==> src/rtl/id_ex_stage.sv <==
// ID/EX pipeline register with load-use hazard detection and
// EX-stage forwarding select generation.
module id_ex_stage (
    input  logic        clk,
    input  logic        rst,
    input  logic        id_valid,
    input  logic [31:0] id_pc,
    input  logic [4:0]  id_rs,
    input  logic [4:0]  id_rt,
    input  logic [4:0]  id_rd,
    input  logic        id_uses_rs,
    input  logic        id_uses_rt,
    input  logic [31:0] id_ReadData1,
    input  logic [31:0] id_ReadData2,
    input  logic [31:0] id_imm,
    input  logic        id_RegWrite,
    input  logic        id_MemRead,
    input  logic        id_MemWrite,
    input  logic        id_ALUSrc,
    input  logic        id_RegDst,
    input  logic [3:0]  id_ALUOp,
    input  logic        flush,
    input  logic        mem_RegWrite,
    input  logic [4:0]  mem_WriteAddr,
    input  logic        wb_RegWrite,
    input  logic [4:0]  wb_WriteAddr,
    output logic        stall,
    output logic        ex_valid,
    output logic [31:0] ex_pc,
    output logic [4:0]  ex_rs,
    output logic [4:0]  ex_rt,
    output logic [31:0] ex_A,
    output logic [31:0] ex_B,
    output logic [31:0] ex_imm,
    output logic        ex_RegWrite,
    output logic        ex_MemRead,
    output logic        ex_MemWrite,
    output logic        ex_ALUSrc,
    output logic [3:0]  ex_ALUOp,
    output logic [4:0]  ex_WriteAddr,
    output logic [1:0]  ex_fwdA,
    output logic [1:0]  ex_fwdB,
    output logic [15:0] stall_count
);

    localparam logic [1:0] FwdReg = 2'b00;
    localparam logic [1:0] FwdMem = 2'b10;
    localparam logic [1:0] FwdWb  = 2'b01;

    logic       loadInEx;
    logic       rsHit;
    logic       rtHit;
    logic       hazard;
    logic       bubble;
    logic [4:0] idWriteAddr;

    // Load-use hazard: EX holds a load whose destination ID reads
    always_comb begin
        loadInEx = ex_valid & ex_MemRead & (ex_WriteAddr != 5'd0);
        rsHit    = id_uses_rs & (ex_WriteAddr == id_rs);
        rtHit    = id_uses_rt & (ex_WriteAddr == id_rt);
        hazard   = id_valid & loadInEx & (rsHit | rtHit);
        stall    = hazard & ~flush;
        bubble   = stall | flush;
        idWriteAddr = id_RegDst ? id_rd : id_rt;
    end

    // Pipeline register: capture ID, or insert a bubble on stall/flush
    always_ff @(posedge clk) begin
        if (rst) begin
            ex_valid     <= 1'b0;
            ex_pc        <= 32'd0;
            ex_rs        <= 5'd0;
            ex_rt        <= 5'd0;
            ex_A         <= 32'd0;
            ex_B         <= 32'd0;
            ex_imm       <= 32'd0;
            ex_RegWrite  <= 1'b0;
            ex_MemRead   <= 1'b0;
            ex_MemWrite  <= 1'b0;
            ex_ALUSrc    <= 1'b0;
            ex_ALUOp     <= 4'd0;
            ex_WriteAddr <= 5'd0;
        end else if (bubble) begin
            ex_valid     <= 1'b0;
            ex_pc        <= id_pc;
            ex_rs        <= 5'd0;
            ex_rt        <= 5'd0;
            ex_A         <= id_ReadData1;
            ex_B         <= id_ReadData2;
            ex_imm       <= id_imm;
            ex_RegWrite  <= 1'b0;
            ex_MemRead   <= 1'b0;
            ex_MemWrite  <= 1'b0;
            ex_ALUSrc    <= 1'b0;
            ex_ALUOp     <= 4'd0;
            ex_WriteAddr <= 5'd0;
        end else begin
            ex_valid     <= id_valid;
            ex_pc        <= id_pc;
            ex_rs        <= id_rs;
            ex_rt        <= id_rt;
            ex_A         <= id_ReadData1;
            ex_B         <= id_ReadData2;
            ex_imm       <= id_imm;
            ex_RegWrite  <= id_RegWrite;
            ex_MemRead   <= id_MemRead;
            ex_MemWrite  <= id_MemWrite;
            ex_ALUSrc    <= id_ALUSrc;
            ex_ALUOp     <= id_ALUOp;
            ex_WriteAddr <= idWriteAddr;
        end
    end

    // Saturating count of load-use stall cycles
    always_ff @(posedge clk) begin
        if (rst) begin
            stall_count <= 16'd0;
        end else if (stall && stall_count != 16'hFFFF) begin
            stall_count <= stall_count + 16'd1;
        end
    end

    // Operand forwarding selects; EX/MEM wins over MEM/WB, $0 never forwards
    always_comb begin
        ex_fwdA = FwdReg;
        ex_fwdB = FwdReg;
        if (mem_RegWrite && mem_WriteAddr != 5'd0 &&
            mem_WriteAddr == ex_rs) begin
            ex_fwdA = FwdMem;
        end else if (wb_RegWrite && wb_WriteAddr != 5'd0 &&
                     wb_WriteAddr == ex_rs) begin
            ex_fwdA = FwdWb;
        end
        if (mem_RegWrite && mem_WriteAddr != 5'd0 &&
            mem_WriteAddr == ex_rt) begin
            ex_fwdB = FwdMem;
        end else if (wb_RegWrite && wb_WriteAddr != 5'd0 &&
                     wb_WriteAddr == ex_rt) begin
            ex_fwdB = FwdWb;
        end
    end

endmodule

==> config.mk <==
export PLATFORM = ihp-sg13g2
export DESIGN_NAME = id_ex_stage
export DESIGN_NICKNAME = d
export VERILOG_FILES = /design/src/rtl/id_ex_stage.sv
export SDC_FILE = /design/constraint.sdc
export NUM_CORES = 1
export LEC_CHECK = 0
export BUFFER_PORTS_ARGS = -buffer_cell sg13g2_buf_2
export CELL_PAD_IN_SITES_DETAIL_PLACEMENT = 0
export CELL_PAD_IN_SITES_GLOBAL_PLACEMENT = 1
export CORE_MARGIN = 20
export CORE_UTILIZATION = 34
export CTS_BUF_LIST = sg13g2_buf_8
export DETAILED_ROUTE_END_ITERATION = 12
export PLACE_DENSITY_LB_ADDON = 0.05
export SKIP_LAST_GASP = 1
export SYNTH_ARGS = -nofsm -noshare
export SYNTH_HDL_FRONTEND = slang
export SYNTH_SLANG_ARGS = --single-unit
==> constraint.sdc <==
create_clock -name clk -period 1.3 [get_ports clk]
set_clock_uncertainty 0.1 [all_clocks]
set_input_delay 0.195 -clock clk [delete_from_list [all_inputs] [get_ports clk]]
set_output_delay 0.195 -clock clk [all_outputs]
set_load 0.05 [all_outputs]
==> results_dict.tcl, run 1 <==
set metrics [dict create \
    setup_ws_ns -0.203 \
    die_w_um 225 \
    fin_crit_ns 1.50 \
    worstMarginPinSlew_ns 0.272 \
    fill_cells 1674 \
    power.switching_mw 2.37 \
    core_area_um2 33400 \
    hold_path_startpoint "id_rs[4]" \
    grt_pass1_vias 6156 \
    drive_above_1_share_pct 38.0 \
    cts_tree "done" \
    drcViolationCount 0 \
    cts_root_buf "buf_8" \
    combPwrFrac_pct 11.1 \
    die-area_um2 50400 \
    power_per_cell_area_nw_per_um2 632 \
    cp-end-kind "output port" \
    maxSlewViolCount 0 \
    clock_path_buffers 3 \
    yosysSeqAreaShare_pct 71.1 \
    synth.most_common_cell "dfrbpq_1" \
    wl_metal2_mm 17.6 \
    grt_start_max_net_pins 17 \
    syn_avg_cell_area_um2 22.4 \
    peakVddDrop_mv 11.1 \
    critPathLaunchType "register" \
    whs_endpoint "ex_rs[4]" \
    crit-reg2reg-launch "ex_WriteAddr[0]" \
    areaGrowthSynthToFinish_pct 78.5 \
    antenna_left 0 \
    htree_levels 5 \
    synthMuxAreaShare_pct 1.88 \
    period_share_pct 116 \
    p_int_mw 10.7 \
    dp_hpwl_mm 24.5 \
    synth_comb_area_leader "simple AND/OR/NAND/NOR gates" \
    r2r_slack_ns -0.14 \
    synth_compound_area_share_pct 1.35 \
    std_cell_rows 48 \
    fin_tns_setup_ns -4.40 \
    vias 5586 \
    clk_latency_ns 0.30 \
    cts_inserted_buffers 49 \
    start_util_pct 34.6 \
    hold_slack_ns 0.0299 \
    synth.largest_area_cell "dfrbpq_1" \
    via_per_inst 4.29 \
    firstDrtPassIters 4 \
    multiInputGateArea_um2 3270 \
    overflow 0 \
    num_tap_cells 0 \
    worstReg2RegEnd "ex_MemWrite" \
    antenna_cells 0 \
    path_class "reg2out" \
    cts_sinks 168 \
    dr_wl_metal4_um 373 \
    nNetsFinal 1462 \
    drt-total-wl_mm 33.0 \
    path_clk_slew_ns 0.03 \
    pin_count 343 \
    antenna_found_initial 0 \
    crit_arrival_ns 1.21 \
    holdPathStages 4 \
    required_ns 1.00 \
    reg2reg_depth 10 \
    maxCapViolations 0 \
    port_buffers 342 \
    power.leakage_nw 981 \
    grt_pass1_wl_mm 47.5 \
    synth-simple-area-share_pct 19.1 \
    hp-class "in2reg" \
    slew_headroom_pct 89.2 \
    synth_flop_cell "dfrbpq_1" \
    ys_warn_count 1 \
    setup_viol 43 \
    wl_per_cell_um 25.4 \
    track_usage_pct 8.49 \
    synthTopCellsByCount "168 x dfrbpq_1, 139 x nor2b_1, 43 x nor2_1" \
    gp_congestion 0.595 \
    ys_ff_latch 168 \
    rsz0062_at_grt "true" \
    fp.dieH_um 225 \
    synth_top_area_share_pct 71.1 \
    seq_area_um2 8290 \
    hold_viol 0 \
    drt-initial-drc-count 169 \
    violations "max-fanout violations, negative setup slack" \
    swShare_pct 18.1 \
    fmax_ghz 0.665 \
    pwr-share-seq_pct 55.7 \
    syn_inst 516 \
    synth-xor-area-share_pct 3.76 \
    synthTopCellsByArea "dfrbpq_1 71%, nor2b_1 11%, xor2_1 2.8%, nor2_1 2.7%, mux2_1 1.9%" \
    clkPwrFrac_pct 33.3 \
    syn_area_um2 11600 \
    drv_fanout 1 \
    synth_cell_types 29 \
    status "complete, but fails checks" \
    cp_max_fo 4 \
    wl_metal3_mm 15.1 \
]
## what timing repair did
action,CTS,global route
endpoints found under the setup margin,38,45
resized for setup,11,46
pin swaps,10,23
setup buffers,5,5
endpoints found under the hold margin,148,0
hold buffers,150,0
gates cloned,0,0
## power groups by stage
stage,sequential (mW),clock [mW],combinational [mW]
finish,7.28,4.35,1.45
global route,7.28,4.66,1.54
CTS,7.27,4.43,1.41
detailed placement,7.33,0,1.11
global placement,7.32,0,1.11
floorplan,7.70,0,0.269
## placed cells by master, fill, tap and decap left out, drive strengths merged, types with 11 or more instances in the layout
master       netlist  final
buf               25    482
nor2              44     44
nor3              11     11
xor2              22     22
nor4              11     11
dlygate4sd3        0    150
dfrbpq           168    168
inv               22     33
mux2              12     12
nor2b            139    139
tiehi              1    168
## metrics by stage
step,cells,utilization (%),setup slack [ns],power (mW),cell area (um2)
floorplan,683,-,-0.139,7.97,12900
global placement,1082,49.6,-0.148,8.44,16600
detailed placement,1082,49.6,-0.141,8.44,16600
CTS,1297,61.0,-0.262,13.1,20400
global route,1301,61.8,-0.298,13.5,20700
finish,1301,61.8,-0.203,13.1,20700
## critical path: stages (launching register included)
cell	delay, ns
dfrbpq_2	0.19
buf_2	0.08
xor2_1	0.10
nor4_2	0.13
a22oi_1	0.12
buf_4	0.11
nor2_2	0.07
buf_8	0.10
## layer usage
metal / track usage (%) / part of all wire (%) / vias up
Metal4: 0.138 / 1.1 / 0
Metal3: 14.1 / 46 / 37
Metal2: 20.4 / 53 / 2367
Metal5: 0 / 0 / -
Metal1: - / - / 3182
## how the worst max path moves through the flow
stage	from	endpoint	slack, ns	cells past startpoint
2_1_floorplan	ex_rt[0]	ex_fwdB[0]	-0.14	4
3_3_place_gp	id_rt[0]	stall_count[11]	-0.15	8
3_5_place_dp	id_rt[0]	stall_count[14]	-0.14	8
4_1_cts	ex_WriteAddr[1]	stall	-0.26	8
5_1_grt	ex_WriteAddr[0]	stall	-0.30	7
6_report	ex_WriteAddr[0]	stall	-0.20	7
## area by class of cell
cell class | instances | area share [%]
tie cells | 168 | 5.90
clock inverters | 11 | 0.290
multi-input cells | 300 | 15.8
repair buffers | 583 | 31.7
flip-flops and latches | 168 | 40.1
clock buffers | 49 | 5.59
inverters | 22 | 0.588
## cells by family after synthesis
| family | after synthesis |
|---|---|
| AO/OA/AOI/OAI | 17 |
| XOR/XNOR | 30 |
| buffers and inverters | 47 |
| flip-flops | 168 |
| multiplexers | 12 |
| other | 1 |
| AND/OR/NAND/NOR | 241 |
## sequential cells by signal (all words and copies together), names as in the netlist, 4 cells and up
name,count
ex_A,32
ex_ALUOp,4
ex_B,32
ex_WriteAddr,5
ex_imm,32
ex_pc,32
ex_rs,5
ex_rt,5
stall_count,16
Power figures use the tool's default switching activity.
==> run 2, diff against run 1 <==
==> constraint.sdc (replaced) <==
create_clock -name clk -period 1.3 [get_ports clk]
set_clock_uncertainty 0.1 [all_clocks]
set_input_delay 0.195 -clock clk [delete_from_list [all_inputs] [get_ports clk]]
set_output_delay 0.195 -clock clk [all_outputs]
set_load 0.005 [all_outputs]
==> results_dict.tcl, run 2 (synthesis gave the netlist of run 1 again) <==
set metrics [dict create \
    fill_cells 1701 \
    grt_pass1_wl_mm 48.0 \
    reg2reg_depth 10 \
    overflow 0 \
    fin_tns_setup_ns -3.76 \
    whs_endpoint "ex_WriteAddr[0]" \
    required_ns 1.00 \
    path_class "reg2out" \
    vias 5658 \
    nNetsFinal 1468 \
    placed_area_um2 16400 \
    fp.dieH_um 225 \
    maxSlewViolCount 0 \
    drt-initial-drc-count 165 \
    cts_inserted_buffers 49 \
    crit_path_top_delay_cell "dfrbpq_2" \
    std_cell_rows 48 \
    critPathBufInv 4 \
    worst_path_most_repeated_cell "buf_8" \
    die-area_um2 50400 \
    layout_commonest_cell "buf_2" \
    drv_fanout 1 \
    port_buffers 342 \
    worstReg2RegEnd "stall_count[1]" \
    power.leakage_nw 986 \
    rsz0062_at_grt "true" \
    htree_levels 5 \
    antenna_cells 0 \
    antenna_found_initial 0 \
    max_stage_delay_ns 0.21 \
    violations "max-fanout violations, negative setup slack" \
    critPathLaunchType "register" \
    hp-class "in2reg" \
    r2r_slack_ns -0.14 \
    start_util_pct 34.6 \
    fmax_ghz 0.655 \
    cp_top_family "buffers and inverters" \
    gp_congestion 0.598 \
    crit-reg2reg-launch "ex_WriteAddr[0]" \
    worstMarginPinSlew_ns 0.354 \
    path_cells "xor2_1 -> nor4_2 -> a22oi_1 -> buf_4 -> buf_8 -> buf_8 -> nor2_2 -> buf_2" \
    hold_path_startpoint "id_RegDst" \
    cts_root_buf "buf_8" \
    period_share_pct 117 \
    antenna_left 0 \
    cts_sinks 168 \
    areaGrowthSynthToFinish_pct 76.5 \
    clock_path_buffers 3 \
    die_w_um 225 \
    drt-total-wl_mm 33.0 \
    fin_crit_ns 1.53 \
    drcViolationCount 0 \
    setup_ws_ns -0.226 \
    cp-end-kind "output port" \
    cp_max_fo 4 \
    final_cell_mix "358 x buf_2, 168 x tiehi, 157 x dfrbpq_1, 148 x dlygate4sd3_1, 139 x nor2b_1" \
    power_per_cell_area_nw_per_um2 617 \
    status "complete, but fails checks" \
    num_tap_cells 0 \
    holdPathStages 3 \
    path_clk_slew_ns 0.03 \
    core_area_um2 33400 \
    design_area_um2 20400 \
    drive_above_1_share_pct 34.9 \
    track_usage_pct 8.57 \
    cts_tree "done" \
    wl_per_cell_um 25.3 \
    hold_viol 0 \
    via_per_inst 4.34 \
    grt_start_max_net_pins 17 \
    maxCapViolations 0 \
    peakVddDrop_mv 10.6 \
    pin_count 343 \
    slew_headroom_pct 85.9 \
    dp_hpwl_mm 24.8 \
    grt_pass1_vias 6192 \
    crit_arrival_ns 1.23 \
    firstDrtPassIters 4 \
    clk_latency_ns 0.30 \
    setup_viol 42 \
]
-- run 2: layer usage --
| layer | part of all wire [%] | GRT usage [%] | up-vias | wire length (um) |
|---|---|---|---|---|
| Metal2 | 53 | 20.5 | 2433 | 17500 |
| Metal1 | - | - | 3192 | - |
| Metal5 | 0 | 0 | - | 0 |
| Metal3 | 46 | 14.4 | 33 | 15300 |
| Metal4 | 0.73 | 0 | 0 | 242 |
-- run 2: what timing repair did --
action / CTS / global route
setup buffers: 7 / 7
hold endpoints to repair: 148 / 0
setup endpoints to repair: 42 / 44
gates resized for setup: 28 / 23
hold buffers: 148 / 0
pin swaps: 17 / 11
-- run 2: power by group --
group / switching, mW / total [mW] / internal [mW]
combinational: 0.388 / 1.05 / 0.660
sequential: 0.0448 / 7.27 / 7.23
clock: 1.52 / 4.30 / 2.77
total: 1.95 / 12.6 / 10.7
-- run 2: worst max path at each step --
stage | start | to | depth (start not counted)
floorplan | ex_WriteAddr[2] | stall_count[5] | 6
global placement | id_rt[0] | stall_count[11] | 8
detailed placement | id_rt[0] | stall_count[8] | 8
CTS | ex_WriteAddr[1] | stall | 8
global route | ex_WriteAddr[0] | stall | 8
finish | ex_WriteAddr[0] | stall | 8
-- run 2: worst reg2reg max path: cells and delay by family, from the launching register on --
kind | cells | stage delay, ns
buffers and inverters | 5 | 0.44
XOR/XNOR | 1 | 0.11
AO/OA/AOI/OAI | 2 | 0.16
AND/OR/NAND/NOR | 2 | 0.30
flip-flops | 1 | 0.21
-- run 2: metrics by stage --
stage,power [mW],std cells,hold slack [ns],setup WS [ns],utilization [%]
floorplan,7.59,683,0.179,0.0317,-
global placement,8.04,1086,0.242,-0.129,49.1
detailed placement,8.05,1086,0.244,-0.126,49.1
CTS,12.7,1298,0.00562,-0.262,60.6
global route,13.0,1304,0.0146,-0.341,61.1
finish,12.6,1304,0.0235,-0.226,61.1
-- run 2: final cells by class --
cell class / instances / area [um2] / area share, %
inverter: 22 / 122 / 0.595
sequential: 168 / 8250 / 40.4
clock inverter: 8 / 43.5 / 0.213
tie: 168 / 1220 / 5.97
clock buffer: 49 / 1160 / 5.66
multi-input combinational: 300 / 3170 / 15.5
timing repair buffer: 589 / 6470 / 31.7
==> run 3, diff against run 2 <==
- CORE_MARGIN: 20 -> not set
==> results_dict.tcl, run 3 (synthesis gave the netlist of run 1 again) <==
set metrics [dict create \
    period_share_pct 113 \
    p_total_mw 12.6 \
    setup_viol 44 \
    crit_cells 10 \
    required_ns 1.37 \
    gp_congestion 0.571 \
    grt_pass1_vias 6104 \
    htree_levels 5 \
    firstDrtPassIters 4 \
    crit-reg2reg-launch "ex_WriteAddr[1]" \
    layout_commonest_cell "buf_2" \
    clk_latency_ns 0.30 \
    cp-end-kind "register" \
    path_class "reg2reg" \
    clock_path_buffers 3 \
    cts_sinks 168 \
    grt_start_max_net_pins 17 \
    hold_viol 0 \
    grt_pass1_wl_mm 46.0 \
    hp-class "in2reg" \
    cts_root_buf "buf_8" \
    cp_max_fo 7 \
    nNetsFinal 1473 \
    pre_cts_ws_ns -0.153 \
    maxCapViolations 0 \
    drcViolationCount 0 \
    crit_path_top_delay_cell "dfrbpq_2" \
    cts_inserted_buffers 49 \
    pin_count 343 \
    worstMarginPinSlew_ns 0.285 \
    antenna_left 0 \
    wl_per_cell_um 24.2 \
    critPathLaunch "ex_WriteAddr[1]" \
    start_util_pct 34.7 \
    reg2reg_depth 10 \
    antenna_found_initial 0 \
    crit_arrival_ns 1.54 \
    cp_top_family "buffers and inverters" \
    critPathBufInv 5 \
    multiInputGateArea_um2 3170 \
    drive_above_1_share_pct 34.8 \
    vias 5633 \
    track_usage_pct 8.56 \
    fp.dieH_um 220 \
    drt-initial-drc-count 175 \
    status "complete, but fails checks" \
    std_cell_rows 48 \
    via_per_inst 4.30 \
    worstReg2RegEnd "stall_count[0]" \
    rsz0062_at_grt "true" \
    num_tap_cells 0 \
    crit_path_end "stall_count[0]" \
    seq_area_um2 8250 \
    cts_tree "done" \
    drv_fanout 1 \
    port_buffers 342 \
    core_area_um2 33400 \
    power_per_cell_area_nw_per_um2 617 \
    setup_ws_ns -0.165 \
    placed_area_um2 16500 \
    areaGrowthSynthToFinish_pct 77.0 \
    max_stage_delay_ns 0.19 \
    maxSlewViolCount 0 \
    die_w_um 220 \
    antenna_cells 0 \
    overflow 0 \
    worst_path_most_repeated_cell "buf_4" \
    r2r_slack_ns -0.16 \
    power.leakage_nw 981 \
    dp_hpwl_mm 23.7 \
    fin_crit_ns 1.46 \
    peakVddDrop_mv 10.3 \
    holdPathStages 4 \
    violations "max-fanout violations, negative setup slack" \
    die-area_um2 48200 \
    fill_cells 1672 \
    fmax_ghz 0.683 \
    design_area_um2 20500 \
    final_cell_mix "355 x buf_2, 168 x tiehi, 157 x dfrbpq_1, 148 x dlygate4sd3_1, 139 x nor2b_1" \
    drt-total-wl_mm 31.7 \
    path_cells "buf_8 -> xor2_1 -> nor4_2 -> a22oi_1 -> buf_4 -> buf_4 -> buf_8 -> buf_4 -> or3_1 -> a21oi_1" \
    slew_headroom_pct 88.6 \
    path_clk_slew_ns 0.03 \
    critPathLaunchType "register" \
]
run 3: cell count changes in the layout (fill, tap and decap cells not counted):
cell | previous run | this run
buf_4 | 3 | 7
buf_2 | 358 | 355
a21oi_1 | 8 | 9
nand2_2 | 1 | 2
nand2_1 | 6 | 5
a21oi_2 | 1 | 0
buf_1 | 70 | 74
run 3: final cells by class:
class | count | area share, %
Sequential cell | 168 | 40.3
Multi-Input combinational cell | 300 | 15.5
Clock buffer | 49 | 5.64
Tie cell | 168 | 5.95
Timing Repair Buffer | 594 | 31.9
Clock inverter | 8 | 0.212
Inverter | 22 | 0.593
run 3: power by group:
| group | switching, mW | internal [mW] |
|---|---|---|
| Clock | 1.54 | 2.78 |
| Combinational | 0.381 | 0.669 |
| Sequential | 0.0453 | 7.23 |
run 3: worst register-to-register path, delay by kind of cell, from the launching register on:
| family | cells | stage delay (ns) |
|---|---|---|
| XOR/XNOR | 1 | 0.10 |
| flip-flops | 1 | 0.19 |
| AND/OR/NAND/NOR | 2 | 0.29 |
| buffers and inverters | 5 | 0.47 |
| AO/OA/AOI/OAI | 2 | 0.18 |
run 3: what timing repair did:
action	CTS	global route
resized for setup	33	4
pin swaps	13	6
cloned	0	0
setup buffers	16	5
setup endpoints to repair	42	45
hold buffers	148	0
hold endpoints to repair	147	0
run 3: worst min path at each step:
stage                       to   startpoint  slack (ns)
2_1_floorplan      ex_ALUOp[0]  id_ALUOp[0]        0.18
3_3_place_gp       ex_MemWrite  id_MemWrite        0.24
3_5_place_dp       ex_ALUOp[0]  id_ALUOp[0]        0.24
4_1_cts               ex_rs[1]     id_rs[1]       0.003
5_1_grt        ex_WriteAddr[3]    id_RegDst      0.0001
6_report              ex_rs[1]     id_rs[1]        0.02
run 3: routing by layer:
layer	vias to the layer above	routed length, um	global-route usage, %
Metal4	0	379	0.0913
Metal5	-	0	0
Metal3	46	13900	13.7
Metal2	2379	17400	21.3
Metal1	3208	-	-
run 3: metrics by stage:
stage / setup TNS, ns / instances / util [%] / hold slack, ns
floorplan: 0 / 683 / - / 0.179
global placement: -3.19 / 1086 / 49.5 / 0.241
detailed placement: -3.56 / 1086 / 49.5 / 0.242
CTS: -3.93 / 1305 / 61.3 / 0.00292
global route: -9.40 / 1309 / 61.4 / 0.000108
finish: -5.31 / 1309 / 61.4 / 0.0206
